<file path="config.mk">
export PLATFORM = asap7
export DESIGN_NAME = fetch_unit
export DESIGN_NICKNAME = d
export VERILOG_FILES = /design/src/rtl/fetch_unit.sv
export SDC_FILE = /design/constraint.sdc
export NUM_CORES = 1
export LEC_CHECK = 0
export ABC_AREA = 1
export BUFFER_PORTS_ARGS = -buffer_cell BUFx2_ASAP7_75t_R
export CORE_UTILIZATION = 25
export CORNER = BC
export DETAILED_ROUTE_END_ITERATION = 10
export PLACE_DENSITY = 0.52
export SLEW_MARGIN = 10
export SYNTH_ARGS = -nofsm -noshare
export SYNTH_HDL_FRONTEND = slang
export SYNTH_SLANG_ARGS = --single-unit
</file>
<file path="constraint.sdc">
# times in ps, capacitances in fF
create_clock -name clk -period 417 [get_ports clk]
set_input_delay 20.85 -clock clk [delete_from_list [all_inputs] [get_ports clk]]
set_output_delay 20.85 -clock clk [all_outputs]
set_load 5 [all_outputs]
</file>
<file path="src/rtl/fetch_unit.sv">
// rtl/fetch_unit.sv - instruction fetch: PC, ROM latency absorption, 3-entry queue to decode
module fetch_unit #(
    parameter int                    ADDR_WIDTH = 8,
    parameter int                    DATA_WIDTH = 32,
    parameter logic [ADDR_WIDTH-1:0] RESET_PC   = '0
) (
    input  logic                  clk,
    input  logic                  reset,
    output logic [ADDR_WIDTH-1:0] rom_addr,
    input  logic [DATA_WIDTH-1:0] rom_data,
    output logic [DATA_WIDTH-1:0] inst_out,
    output logic [ADDR_WIDTH-1:0] inst_pc,
    output logic                  inst_valid,
    input  logic                  inst_ready,
    input  logic                  branch_valid,
    input  logic [ADDR_WIDTH-1:0] branch_target,
    input  logic                  halt
);
    logic [ADDR_WIDTH-1:0] pc;
    logic [ADDR_WIDTH-1:0] req_pc;
    logic                  inflight;
    logic [1:0]            count;
    logic [DATA_WIDTH-1:0] q_data [3];
    logic [ADDR_WIDTH-1:0] q_pc   [3];

    logic                  issue;
    logic                  push;
    logic                  pop;
    logic [2:0]            occupancy;
    logic [1:0]            widx;
    logic [1:0]            count_n;
    logic [DATA_WIDTH-1:0] q_data_n [3];
    logic [ADDR_WIDTH-1:0] q_pc_n   [3];

    // The ROM address comes straight from the PC flop; the head entry is the output.
    assign rom_addr   = pc;
    assign inst_out   = q_data[0];
    assign inst_pc    = q_pc[0];
    assign inst_valid = (count != 2'd0);

    // Issue only when queued plus outstanding words leave room for the reply; registered state only.
    always_comb begin
        occupancy = {1'b0, count} + {2'b00, inflight};
        issue     = !reset && !halt && !branch_valid && (occupancy <= 3'd2);
        push      = inflight && !branch_valid;
        pop       = inst_valid && inst_ready;
    end

    // Shift-down queue: entry 0 is the head, a pop shifts, a push lands behind the survivors.
    always_comb begin
        q_data_n = q_data;
        q_pc_n   = q_pc;
        count_n  = count;
        widx     = count - {1'b0, pop};
        if (branch_valid) begin
            count_n = 2'd0;
        end else begin
            if (pop) begin
                q_data_n[0] = q_data[1];
                q_data_n[1] = q_data[2];
                q_pc_n[0]   = q_pc[1];
                q_pc_n[1]   = q_pc[2];
            end
            if (push) begin
                for (int i = 0; i < 3; i++) begin
                    if (widx == 2'(i)) begin
                        q_data_n[i] = rom_data;
                        q_pc_n[i]   = req_pc;
                    end
                end
            end
            count_n = count + {1'b0, push} - {1'b0, pop};
        end
    end

    // PC, outstanding-read tracking and queue storage; a redirect overrides issue.
    always_ff @(posedge clk or posedge reset) begin
        if (reset) begin
            pc       <= RESET_PC;
            req_pc   <= '0;
            inflight <= 1'b0;
            count    <= 2'd0;
            for (int i = 0; i < 3; i++) begin
                q_data[i] <= '0;
                q_pc[i]   <= '0;
            end
        end else begin
            count    <= count_n;
            q_data   <= q_data_n;
            q_pc     <= q_pc_n;
            inflight <= issue;
            if (issue) begin
                req_pc <= pc;
            end
            if (branch_valid) begin
                pc <= branch_target;
            end else if (issue) begin
                pc <= pc + ADDR_WIDTH'(1);
            end
        end
    end
endmodule

</file>
==> results.sh, run 1 <==
export IMPL_ctsHoldBuffers=50
export IMPL_syn_area_um2=140
export IMPL_cts_tree="done"
export IMPL_vias=9429
export IMPL_die_w_um=25.7
export IMPL_hold_path_class="in2reg"
export IMPL_setup_viol=0
export IMPL_die_area_um2=660
export IMPL_fin_ws_ps=86.7
export IMPL_worstMarginPinSlew_ps=226
export IMPL_fin_skew_ps=6.02
export IMPL_finalSetupTns_ps=0
export IMPL_insertedDiodeCount=0
export IMPL_critPathBufInv=1
export IMPL_overflow=0
export IMPL_rsz0062_at_grt="no"
export IMPL_clkSinkCount=139
export IMPL_hold_ws_ps=2.81
export IMPL_maxCapViolCount=0
export IMPL_crit_chain="AOI21x1 -> NOR2x2 -> AOI21x1 -> BUFx6f -> OAI21x1 -> OAI21x1"
export IMPL_die_h_um=25.7
export IMPL_ir_worst_vdd_mv=3.99
export IMPL_synth_area_leaders="DFFASRHQNx1, OAI21x1, NOR2x1, NAND3x1, NAND2x1"
export IMPL_m3_length_mm=1.56
export IMPL_synth_async_reset_ratio_pct=100
export IMPL_cts_clk_slew_worst_paths_ps=12
export IMPL_cp_start_kind="register"
export IMPL_ys_types=25
export IMPL_status="complete, no violations"
export IMPL_hpwl_mm=2.14
export IMPL_finalNonFillerCells=1476
export IMPL_drive_gt1_share_pct=17.9
export IMPL_crit_required_ps=459
export IMPL_globalRouteTotalUtil_pct=6.08
export IMPL_syn_area_per_cell_um2=0.129
export IMPL_post_dp_cell_area_um2=152
export IMPL_grt_pass1_wl_mm=5.02
export IMPL_fill_cells=2509
export IMPL_post_cts_resized=0
export IMPL_cts_path_max_buffers=2
export IMPL_crit_start="count[1]"
export IMPL_slew_viol_final=0
export IMPL_finalHoldViolations=0
export IMPL_wl_m2_mm=1.42
export IMPL_synthCells=1086
export IMPL_fin_nets=1334
export IMPL_root_buffer="BUFx8"
export IMPL_crit_path_end="q_data[50]"
export IMPL_placedCellCount=1394
export IMPL_place_ws_ps=95.3
export IMPL_worstRegToRegCells=6
export IMPL_cpMaxStageDelayCell="DFFASRHQNx1"
export IMPL_hold_start="rom_data[2]"
export IMPL_multi_input_area_um2=71.5
export IMPL_ant_nets=0
export IMPL_crit_path_max_incr_delay_ps=74
export IMPL_finalInstanceArea_um2=162
export IMPL_row_count=87
export IMPL_ys_warn_count=1
export IMPL_place_port_buffers=93
export IMPL_cp_depth=6
export IMPL_synth_seq_cells=139
export IMPL_critPathArrivalTime_ps=373
export IMPL_rrSetupSlack_ps=87
export IMPL_drc_errors=0
export IMPL_wire_per_inst_um=2.21
export IMPL_cp_top_family="compound AO/OA/AOI/OAI gates"
export IMPL_core_area_um2=556
export IMPL_syn_to_final_growth_pct=15.8
export IMPL_worstReg2RegStart="count[1]"
export IMPL_power_density_nw_per_um2=8160
export IMPL_via_per_inst=6.39
export IMPL_htreeDepth=4
export IMPL_insertion_delay_ps=62
export IMPL_regArea_um2=52.7
export IMPL_r2r_end="q_data[50]"
export IMPL_wl_m4_um=214
export IMPL_drt_wl_total_mm=3.26
export IMPL_routabilityCongestion=0.550
export IMPL_postCtsSetupBuffers=0
export IMPL_first_pass_iters=4
export IMPL_cp_max_fo=29
export IMPL_fmax_ghz=3.03
export IMPL_yosysTopAreaCell="DFFASRHQNx1"
export IMPL_fin_crit_ps=330
export IMPL_grt_pass1_vias=8717
export IMPL_cts_inserted_buffers=17
export IMPL_initial_core_util_pct=25.2
export IMPL_leakage_uw=0.0805
export IMPL_ios=94
export IMPL_synth_top_area_share_pct=37.6
export IMPL_drt_iter0_drc=141
export IMPL_ys_seq_area_share_pct=37.6
export IMPL_worst_setup_path_type="reg2reg"
export IMPL_end_kind="register"
export IMPL_relSlewSlack_pct=29.5
export IMPL_synthFlopType="DFFASRHQNx1"
export IMPL_min_period_over_period_pct=79.2
export IMPL_grt_max_degree=66
==> cell type report <==
class / count / share of cell area (%)
Multi-Input combinational cell: 657 / 44.0
Sequential cell: 139 / 32.4
Timing Repair Buffer: 162 / 7.59
Inverter: 173 / 4.71
Clock buffer: 21 / 3.81
Tie cell: 139 / 3.74
Tap cell: 174 / 3.12
Clock inverter: 11 / 0.610
==> cell families (layout without fill, tap and decap cells) <==
group | count (synthesis) | count (layout) | share of synthesized area, %
other cells | 1 | 139 | 0.0312
compound gates | 273 | 273 | 21.7
buf+inv | 289 | 367 | 11.9
xor+xnor | 4 | 4 | 0.457
flops | 139 | 139 | 37.6
simple gates | 380 | 380 | 28.4
==> synthesized netlist by cell type, drive strengths merged (8+ instances only) <==
library cell and count:
OAI21 208, INV 173, NOR2 170, DFFASRHQN 139, BUF 116, NAND2 112, NAND3 84, AO21 44
AOI21 11, OA21 10, AND2 8
==> worst reg2reg max path, stage by stage, from the launching register on <==
cell and delay, ps:
DFFASRHQNx1 74, AOI21x1 41, NOR2x2 49, AOI21x1 66
BUFx6f 40, OAI21x1 33, OAI21x1 9
==> metal layers <==
| layer | track usage [%] | part of all wire [%] | up-vias |
|---|---|---|---|
| M2 | 14.8 | 44 | 5400 |
| M6 | 0 | 0 | 0 |
| M7 | 0 | 0 | - |
| M5 | 1.12 | 1.8 | 0 |
| M4 | 1.86 | 6.6 | 59 |
| M1 | - | - | 3605 |
| M3 | 11.9 | 48 | 365 |
==> metrics by stage <==
stage	total power, µW	util, %
3_5_place_dp	625	27.3
5_1_grt	1370	29.2
4_1_cts	1340	29.2
3_3_place_gp	624	27.3
6_report	1330	29.2
2_1_floorplan	588	-
==> sequential cells by signal (all words and copies together) (netlist names) <==
register and flops:
rom_addr 8, q_data 64, inflight 1, inst_pc 8, count 2, inst_out 32, req_pc 8, q_pc 16
==> power breakdown <==
part / switching (µW) / internal (µW) / total (µW) / leakage (µW)
logic: 166 / 73.1 / 239 / 0.0588
clock network: 258 / 441 / 699 / 0.00696
registers: 24.5 / 363 / 387 / 0.0147
total: 448 / 877 / 1330 / 0.0805
==> cells in the final DEF (no fill, tap or decap), types with 2 or more instances in the layout <==
master         n
DFFASRHQNx1  139
NAND3x1       82
BUFx16f       16
OAI21x1      208
XOR2x2         3
NAND2x2        6
BUFx12         3
BUFx8          2
BUFx3         16
AND2x2         7
NAND3x2        2
OA21x2        10
AO21x1        43
TIEHIx1      139
INVx1        169
AND3x1         2
INVx2          2
INVx4          5
INVx3          4
AOI21x1       11
BUFx6f         4
NAND2x1      106
INVx5          4
NOR2x1       169
BUFx2        142
==> how the worst min path moves through the flow <==
stage | cells after the start | slack, ps | endpoint
after floorplan | 3 | 32 | rom_addr[1]
after global placement | 2 | 37 | inst_out[26]
after detailed placement | 2 | 37 | inst_out[26]
after CTS | 5 | 0.2 | q_data[34]
after global routing | 5 | 2 | q_data[34]
final | 5 | 3 | q_data[34]
Power figures use the tool's default switching activity.
==> inputs of run 2 (changes only) <==
- ABC_AREA: 1 -> 0
- clock period: 417 -> 270 ps (I/O delays scaled with it)
==> run 2 against run 1 <==
Clock power up 9.6%. Via count down 21%. Sequential power up 140%. Core utilization up 3.8 points. Largest power group is now sequential cells.
==> results.sh, run 2 <==
export IMPL_insertion_delay_ps=64
export IMPL_finalHoldViolations=0
export IMPL_hold_ws_ps=3.21
export IMPL_ys_warn_count=1
export IMPL_largest_register="q_data"
export IMPL_drt_wl_total_mm=2.38
export IMPL_synth_seq_cells=139
export IMPL_cts_path_max_buffers=2
export IMPL_fin_ws_ps=24.3
export IMPL_routabilityCongestion=0.530
export IMPL_crit_required_ps=319
export IMPL_overflow=0
export IMPL_ios=94
export IMPL_setup_viol=0
export IMPL_ys_seq_area_share_pct=53.3
export IMPL_die_area_um2=479
export IMPL_relSlewSlack_pct=61.7
export IMPL_cts_inserted_buffers=17
export IMPL_fin_crit_ps=246
export IMPL_finalSetupTns_ps=0
export IMPL_initial_core_util_pct=25.3
export IMPL_synth_area_leaders="DFFASRHQNx1, AOI22x1, INVx1, OA222x2, AO32x1"
export IMPL_fin_skew_ps=4.85
export IMPL_synth_adder_area_share_pct=0
export IMPL_drc_errors=0
export IMPL_leakage_uw=0.0653
export IMPL_clkSinkCount=139
export IMPL_power_uw=2320
export IMPL_largest_register_ffs=64
export IMPL_grt_max_degree=43
export IMPL_hpwl_mm=1.52
export IMPL_critPathArrivalTime_ps=294
export IMPL_htreeDepth=4
export IMPL_syn_to_final_growth_pct=30.6
export IMPL_yosysTopAreaCell="DFFASRHQNx1"
export IMPL_synth_compound_area_share_pct=25.7
export IMPL_end_kind="register"
export IMPL_maxCapViolCount=0
export IMPL_fin_util_pct=33.0
export IMPL_synth_comb_area_leader="compound AO/OA/AOI/OAI gates"
export IMPL_grt_pass1_wl_mm=3.74
export IMPL_rrSetupSlack_ps=24
export IMPL_wire_per_inst_um=2.07
export IMPL_ant_nets=0
export IMPL_vias=7485
export IMPL_cp_max_fo=20
export IMPL_drt_iter0_drc=175
export IMPL_min_period_over_period_pct=91.0
export IMPL_mostFrequentLayoutCell="BUFx2"
export IMPL_hold_path_class="in2reg"
export IMPL_globalRouteTotalUtil_pct=6.16
export IMPL_grt_pass1_vias=7126
export IMPL_power_density_nw_per_um2=18000
export IMPL_status="complete, no violations"
export IMPL_row_count=73
export IMPL_root_buffer="BUFx4"
export IMPL_ys_types=35
export IMPL_synth_async_reset_ratio_pct=100
export IMPL_synthFlopType="DFFASRHQNx1"
export IMPL_first_pass_iters=4
export IMPL_synth_xor_area_share_pct=0.502
export IMPL_place_port_buffers=93
export IMPL_fmax_ghz=4.07
export IMPL_place_ws_ps=39.2
export IMPL_hold_start="rom_data[11]"
export IMPL_core_area_um2=391
export IMPL_cts_tree="done"
export IMPL_mostFrequentLayoutCells="BUFx2, DFFASRHQNx1, TIEHIx1"
export IMPL_worstReg2RegStart="count[1]"
export IMPL_fin_nets=1036
export IMPL_ir_worst_vdd_mv=4.71
export IMPL_crit_start="count[1]"
export IMPL_synthTopCellsByCount="DFFASRHQNx1, INVx1, BUFx2"
export IMPL_die_h_um=21.9
export IMPL_cts_clk_slew_worst_paths_ps=16
export IMPL_worstMarginPinSlew_ps=123
export IMPL_yosysMostFrequentCell="DFFASRHQNx1"
export IMPL_die_w_um=21.9
export IMPL_syn_area_per_cell_um2=0.155
export IMPL_rsz0062_at_grt="no"
export IMPL_slew_viol_final=0
export IMPL_drive_gt1_share_pct=43.2
export IMPL_via_per_inst=6.51
export IMPL_synth_simple_area_share_pct=7.10
export IMPL_synthCells=639
export IMPL_worst_setup_path_type="reg2reg"
export IMPL_cp_start_kind="register"
export IMPL_syn_area_um2=98.8
export IMPL_synth_top_area_share_pct=53.3
export IMPL_insertedDiodeCount=0
==> run 2: cell count changes in the layout (fill, tap and decap cells not counted), moves of 44 or more <==
cell and delta:
AO32x1 +44, BUFx2 +119, NAND2x1 -63, NAND3x1 -82, NOR2x1 -166, OAI21x1 -207
==> run 2: cells by family after synthesis <==
family | Yosys count
flops | 139
simple gates | 76
buf+inv | 224
compound gates | 196
xor+xnor | 3
other cells | 1
==> run 2: stage by stage <==
stage	cell area, µm²	cells
2_1_floorplan	105	777
3_3_place_gp	111	950
3_5_place_dp	111	950
4_1_cts	129	1150
5_1_grt	129	1150
6_report	129	1150
==> run 2: what timing repair did <==
action | in CTS | in global routing
setup buffers | 0 | 0
resized for setup | 0 | 0
endpoints found under the hold margin | 151 | 0
hold buffers | 168 | 0
==> run 2: area by class of cell <==
cell class,instances,area (µm²)
clock buffers,18,3.54
clock inverters,14,1.79
fillers,1843,262
inverters,137,6.17
multi-input cells,275,32.9
flip-flops and latches,139,52.7
well taps,146,4.26
tie cells,139,6.08
repair buffers,282,21.5
==> run 2: critical path, cell delays in order (launching register included) <==
cell,delay (ps)
DFFASRHQNx1,71
AOI21x1,31
OR2x6,31
INVx2,25
AND2x2,25
OA21x2,17
AO221x1,14
BUFx2,13
==> run 2: per-layer routing <==
metal  wire length [µm]  track usage, %
M5                   64            1.69
M2                  969            14.3
M7                    0               0
M4                  175            1.89
M3                 1170            12.3
M6                    0               0
==> run 2: path summary, 6_finish.rpt <==
check,end,cells past startpoint
setup / recovery,rom_addr[1],7
hold / removal,inst_out[11],5
setup reg to reg,rom_addr[1],7
hold reg to reg,q_data[32],1
max in group asynchronous,q_pc[10],8
min in group asynchronous,q_pc[0],7
==> run 2: where the power goes <==
part,internal [µW],switching (µW)
combinational,277,337
sequential,870,74.3
clock,404,362
==> inputs of run 3 (changes only) <==
- ABC_AREA: 0 -> 1
==> run 3 against run 2 <==
The flow now finishes with violations (hold timing). Non-clock buffer count fell by 73. Cell count rose by 32%. First-iteration DRC count fell by 20%. Power fell by 9.2%. Sequential share of layout area fell by 9.3 points.
==> results.sh, run 3 (synthesis gave the netlist of run 1 again) <==
export IMPL_fmax_ghz=3.81
export IMPL_r2r_end="q_pc[9]"
export IMPL_cp_start_kind="register"
export IMPL_hpwl_mm=2.20
export IMPL_routabilityCongestion=0.536
export IMPL_p_int_uw=1440
export IMPL_place_port_buffers=93
export IMPL_cts_clk_slew_worst_paths_ps=10
export IMPL_ir_worst_vdd_mv=5.76
export IMPL_fill_cells=2633
export IMPL_mostFrequentLayoutCell="OAI21x1"
export IMPL_fin_ws_ps=7.48
export IMPL_initial_core_util_pct=25.2
export IMPL_worst_setup_path_type="reg2out"
export IMPL_end_kind="primary output"
export IMPL_fin_skew_ps=9.73
export IMPL_cp_max_fo=41
export IMPL_wire_per_inst_um=2.15
export IMPL_relSlewSlack_pct=39.0
export IMPL_worstRegToRegCells=7
export IMPL_rrSetupSlack_ps=13
export IMPL_via_per_inst=6.36
export IMPL_setup_viol=0
export IMPL_largest_register_ffs=64
export IMPL_hold_path_class="in2async"
export IMPL_finalSetupTns_ps=0
export IMPL_overflow=0
export IMPL_cts_path_max_buffers=2
export IMPL_row_count=87
export IMPL_crit_required_ps=257
export IMPL_grt_max_degree=82
export IMPL_place_ws_ps=26.1
export IMPL_rsz0062_at_grt="no"
export IMPL_ant_nets=0
export IMPL_clkSinkCount=139
export IMPL_grt_pass1_vias=9082
export IMPL_finalHoldViolations=1
export IMPL_htreeDepth=4
export IMPL_drc_errors=0
export IMPL_insertedDiodeCount=0
export IMPL_first_pass_iters=3
export IMPL_hold_ws_ps=-1.06
export IMPL_insertion_delay_ps=65
export IMPL_worstMarginPinSlew_ps=195
export IMPL_postCtsSetupBuffers=0
export IMPL_fin_nets=1381
export IMPL_maxCapViolCount=0
export IMPL_largest_register="q_data"
export IMPL_pwr_share_comb_pct=18.2
export IMPL_die_h_um=25.7
export IMPL_root_buffer="BUFx8"
export IMPL_drive_gt1_share_pct=20.8
export IMPL_cts_tree="done"
export IMPL_grt_pass1_wl_mm=5.10
export IMPL_crit_start="count[0]"
export IMPL_critPathArrivalTime_ps=249
export IMPL_core_area_um2=556
export IMPL_cts_inserted_buffers=17
export IMPL_mostFrequentLayoutCells="OAI21x1, BUFx2, INVx1, NOR2x1"
export IMPL_die_w_um=25.7
export IMPL_ios=94
export IMPL_fin_crit_ps=263
export IMPL_min_period_over_period_pct=97.2
export IMPL_status="finished with violations"
export IMPL_vias=9693
export IMPL_power_density_nw_per_um2=12700
export IMPL_slew_viol_final=0
export IMPL_p_switching_uw=674
export IMPL_worstReg2RegStart="count[0]"
export IMPL_syn_to_final_growth_pct=19.0
export IMPL_switching_share_pct=31.9
export IMPL_seq_power_share_pct=28.3
export IMPL_clkPwrFrac_pct=53.5
export IMPL_die_area_um2=660
export IMPL_globalRouteTotalUtil_pct=6.16
export IMPL_drt_iter0_drc=140
export IMPL_drt_wl_total_mm=3.28
export IMPL_violations="hold timing"
export IMPL_leakage_uw=0.0847
==> run 3: cell count changes in the layout (fill, tap and decap cells not counted), sizes merged, moves of 9 or more <==
cell and change:
OA222 -32, OAI21 +207, NOR2 +166, AO32 -44, AO21 +32, OR3 -9, INV +31, NAND3 +84
NAND2 +69, BUF -66, OA21 -40, AOI22 -40
==> run 3: repair_timing <==
action,in CTS,in global routing
hold buffers,80,0
setup endpoints to repair,1,1
pin swaps,0,0
endpoints found under the hold margin,186,0
gates resized for setup,2,1
==> run 3: power by group through the flow <==
stage | Combinational (µW) | Clock, µW | Sequential [µW]
3_3_place_gp | 362 | 0 | 607
3_5_place_dp | 363 | 0 | 607
6_report | 384 | 1130 | 597
5_1_grt | 406 | 1170 | 600
4_1_cts | 389 | 1140 | 598
2_1_floorplan | 308 | 0 | 599
==> run 3: final cells by class <==
type	count	area [µm²]	area share (%)
clock buffers	25	7.00	4.19
clock inverters	7	0.569	0.341
inverters	173	7.65	4.59
multi-input cells	657	71.5	42.8
flip-flops and latches	139	52.7	31.6
well taps	174	5.07	3.04
tie cells	139	6.08	3.64
repair buffers	209	16.3	9.79
==> run 3: metal layers <==
metal | vias up | track usage [%] | routed length, µm
M1 | 3699 | - | -
M2 | 5563 | 14.9 | 1430
M3 | 373 | 12.1 | 1590
M4 | 58 | 1.96 | 211
M5 | 0 | 1.12 | 47
M6 | 0 | 0 | 0
M7 | - | 0 | 0
==> run 3: worst max-delay path by stage <==
stage            endpoint  slack, ps
2_1_floorplan   req_pc[7]         27
5_1_grt        inst_valid          1
3_3_place_gp      q_pc[9]         28
4_1_cts        inst_valid          3
3_5_place_dp      q_pc[9]         26
6_report       inst_valid          7
==> run 3: metrics by stage <==
| step | cell area (µm²) | hold WS [ps] | cells | total power (µW) | util (%) |
|---|---|---|---|---|---|
| 5_1_grt | 167 | 0.908 | 1523 | 2180 | 30.0 |
| 3_5_place_dp | 153 | 37.5 | 1411 | 970 | 27.6 |
| 3_3_place_gp | 153 | 37.3 | 1411 | 969 | 27.6 |
| 4_1_cts | 167 | 0.356 | 1523 | 2130 | 30.0 |
| 6_report | 167 | -1.06 | 1523 | 2110 | 30.0 |
| 2_1_floorplan | 146 | 25.0 | 1224 | 907 | - |
==> run 3: critical path, cell delays in order (launching register included) <==
cell and delay, ps:
DFFASRHQNx1 68, NAND2x2 18, BUFx5 49, BUFx2 34
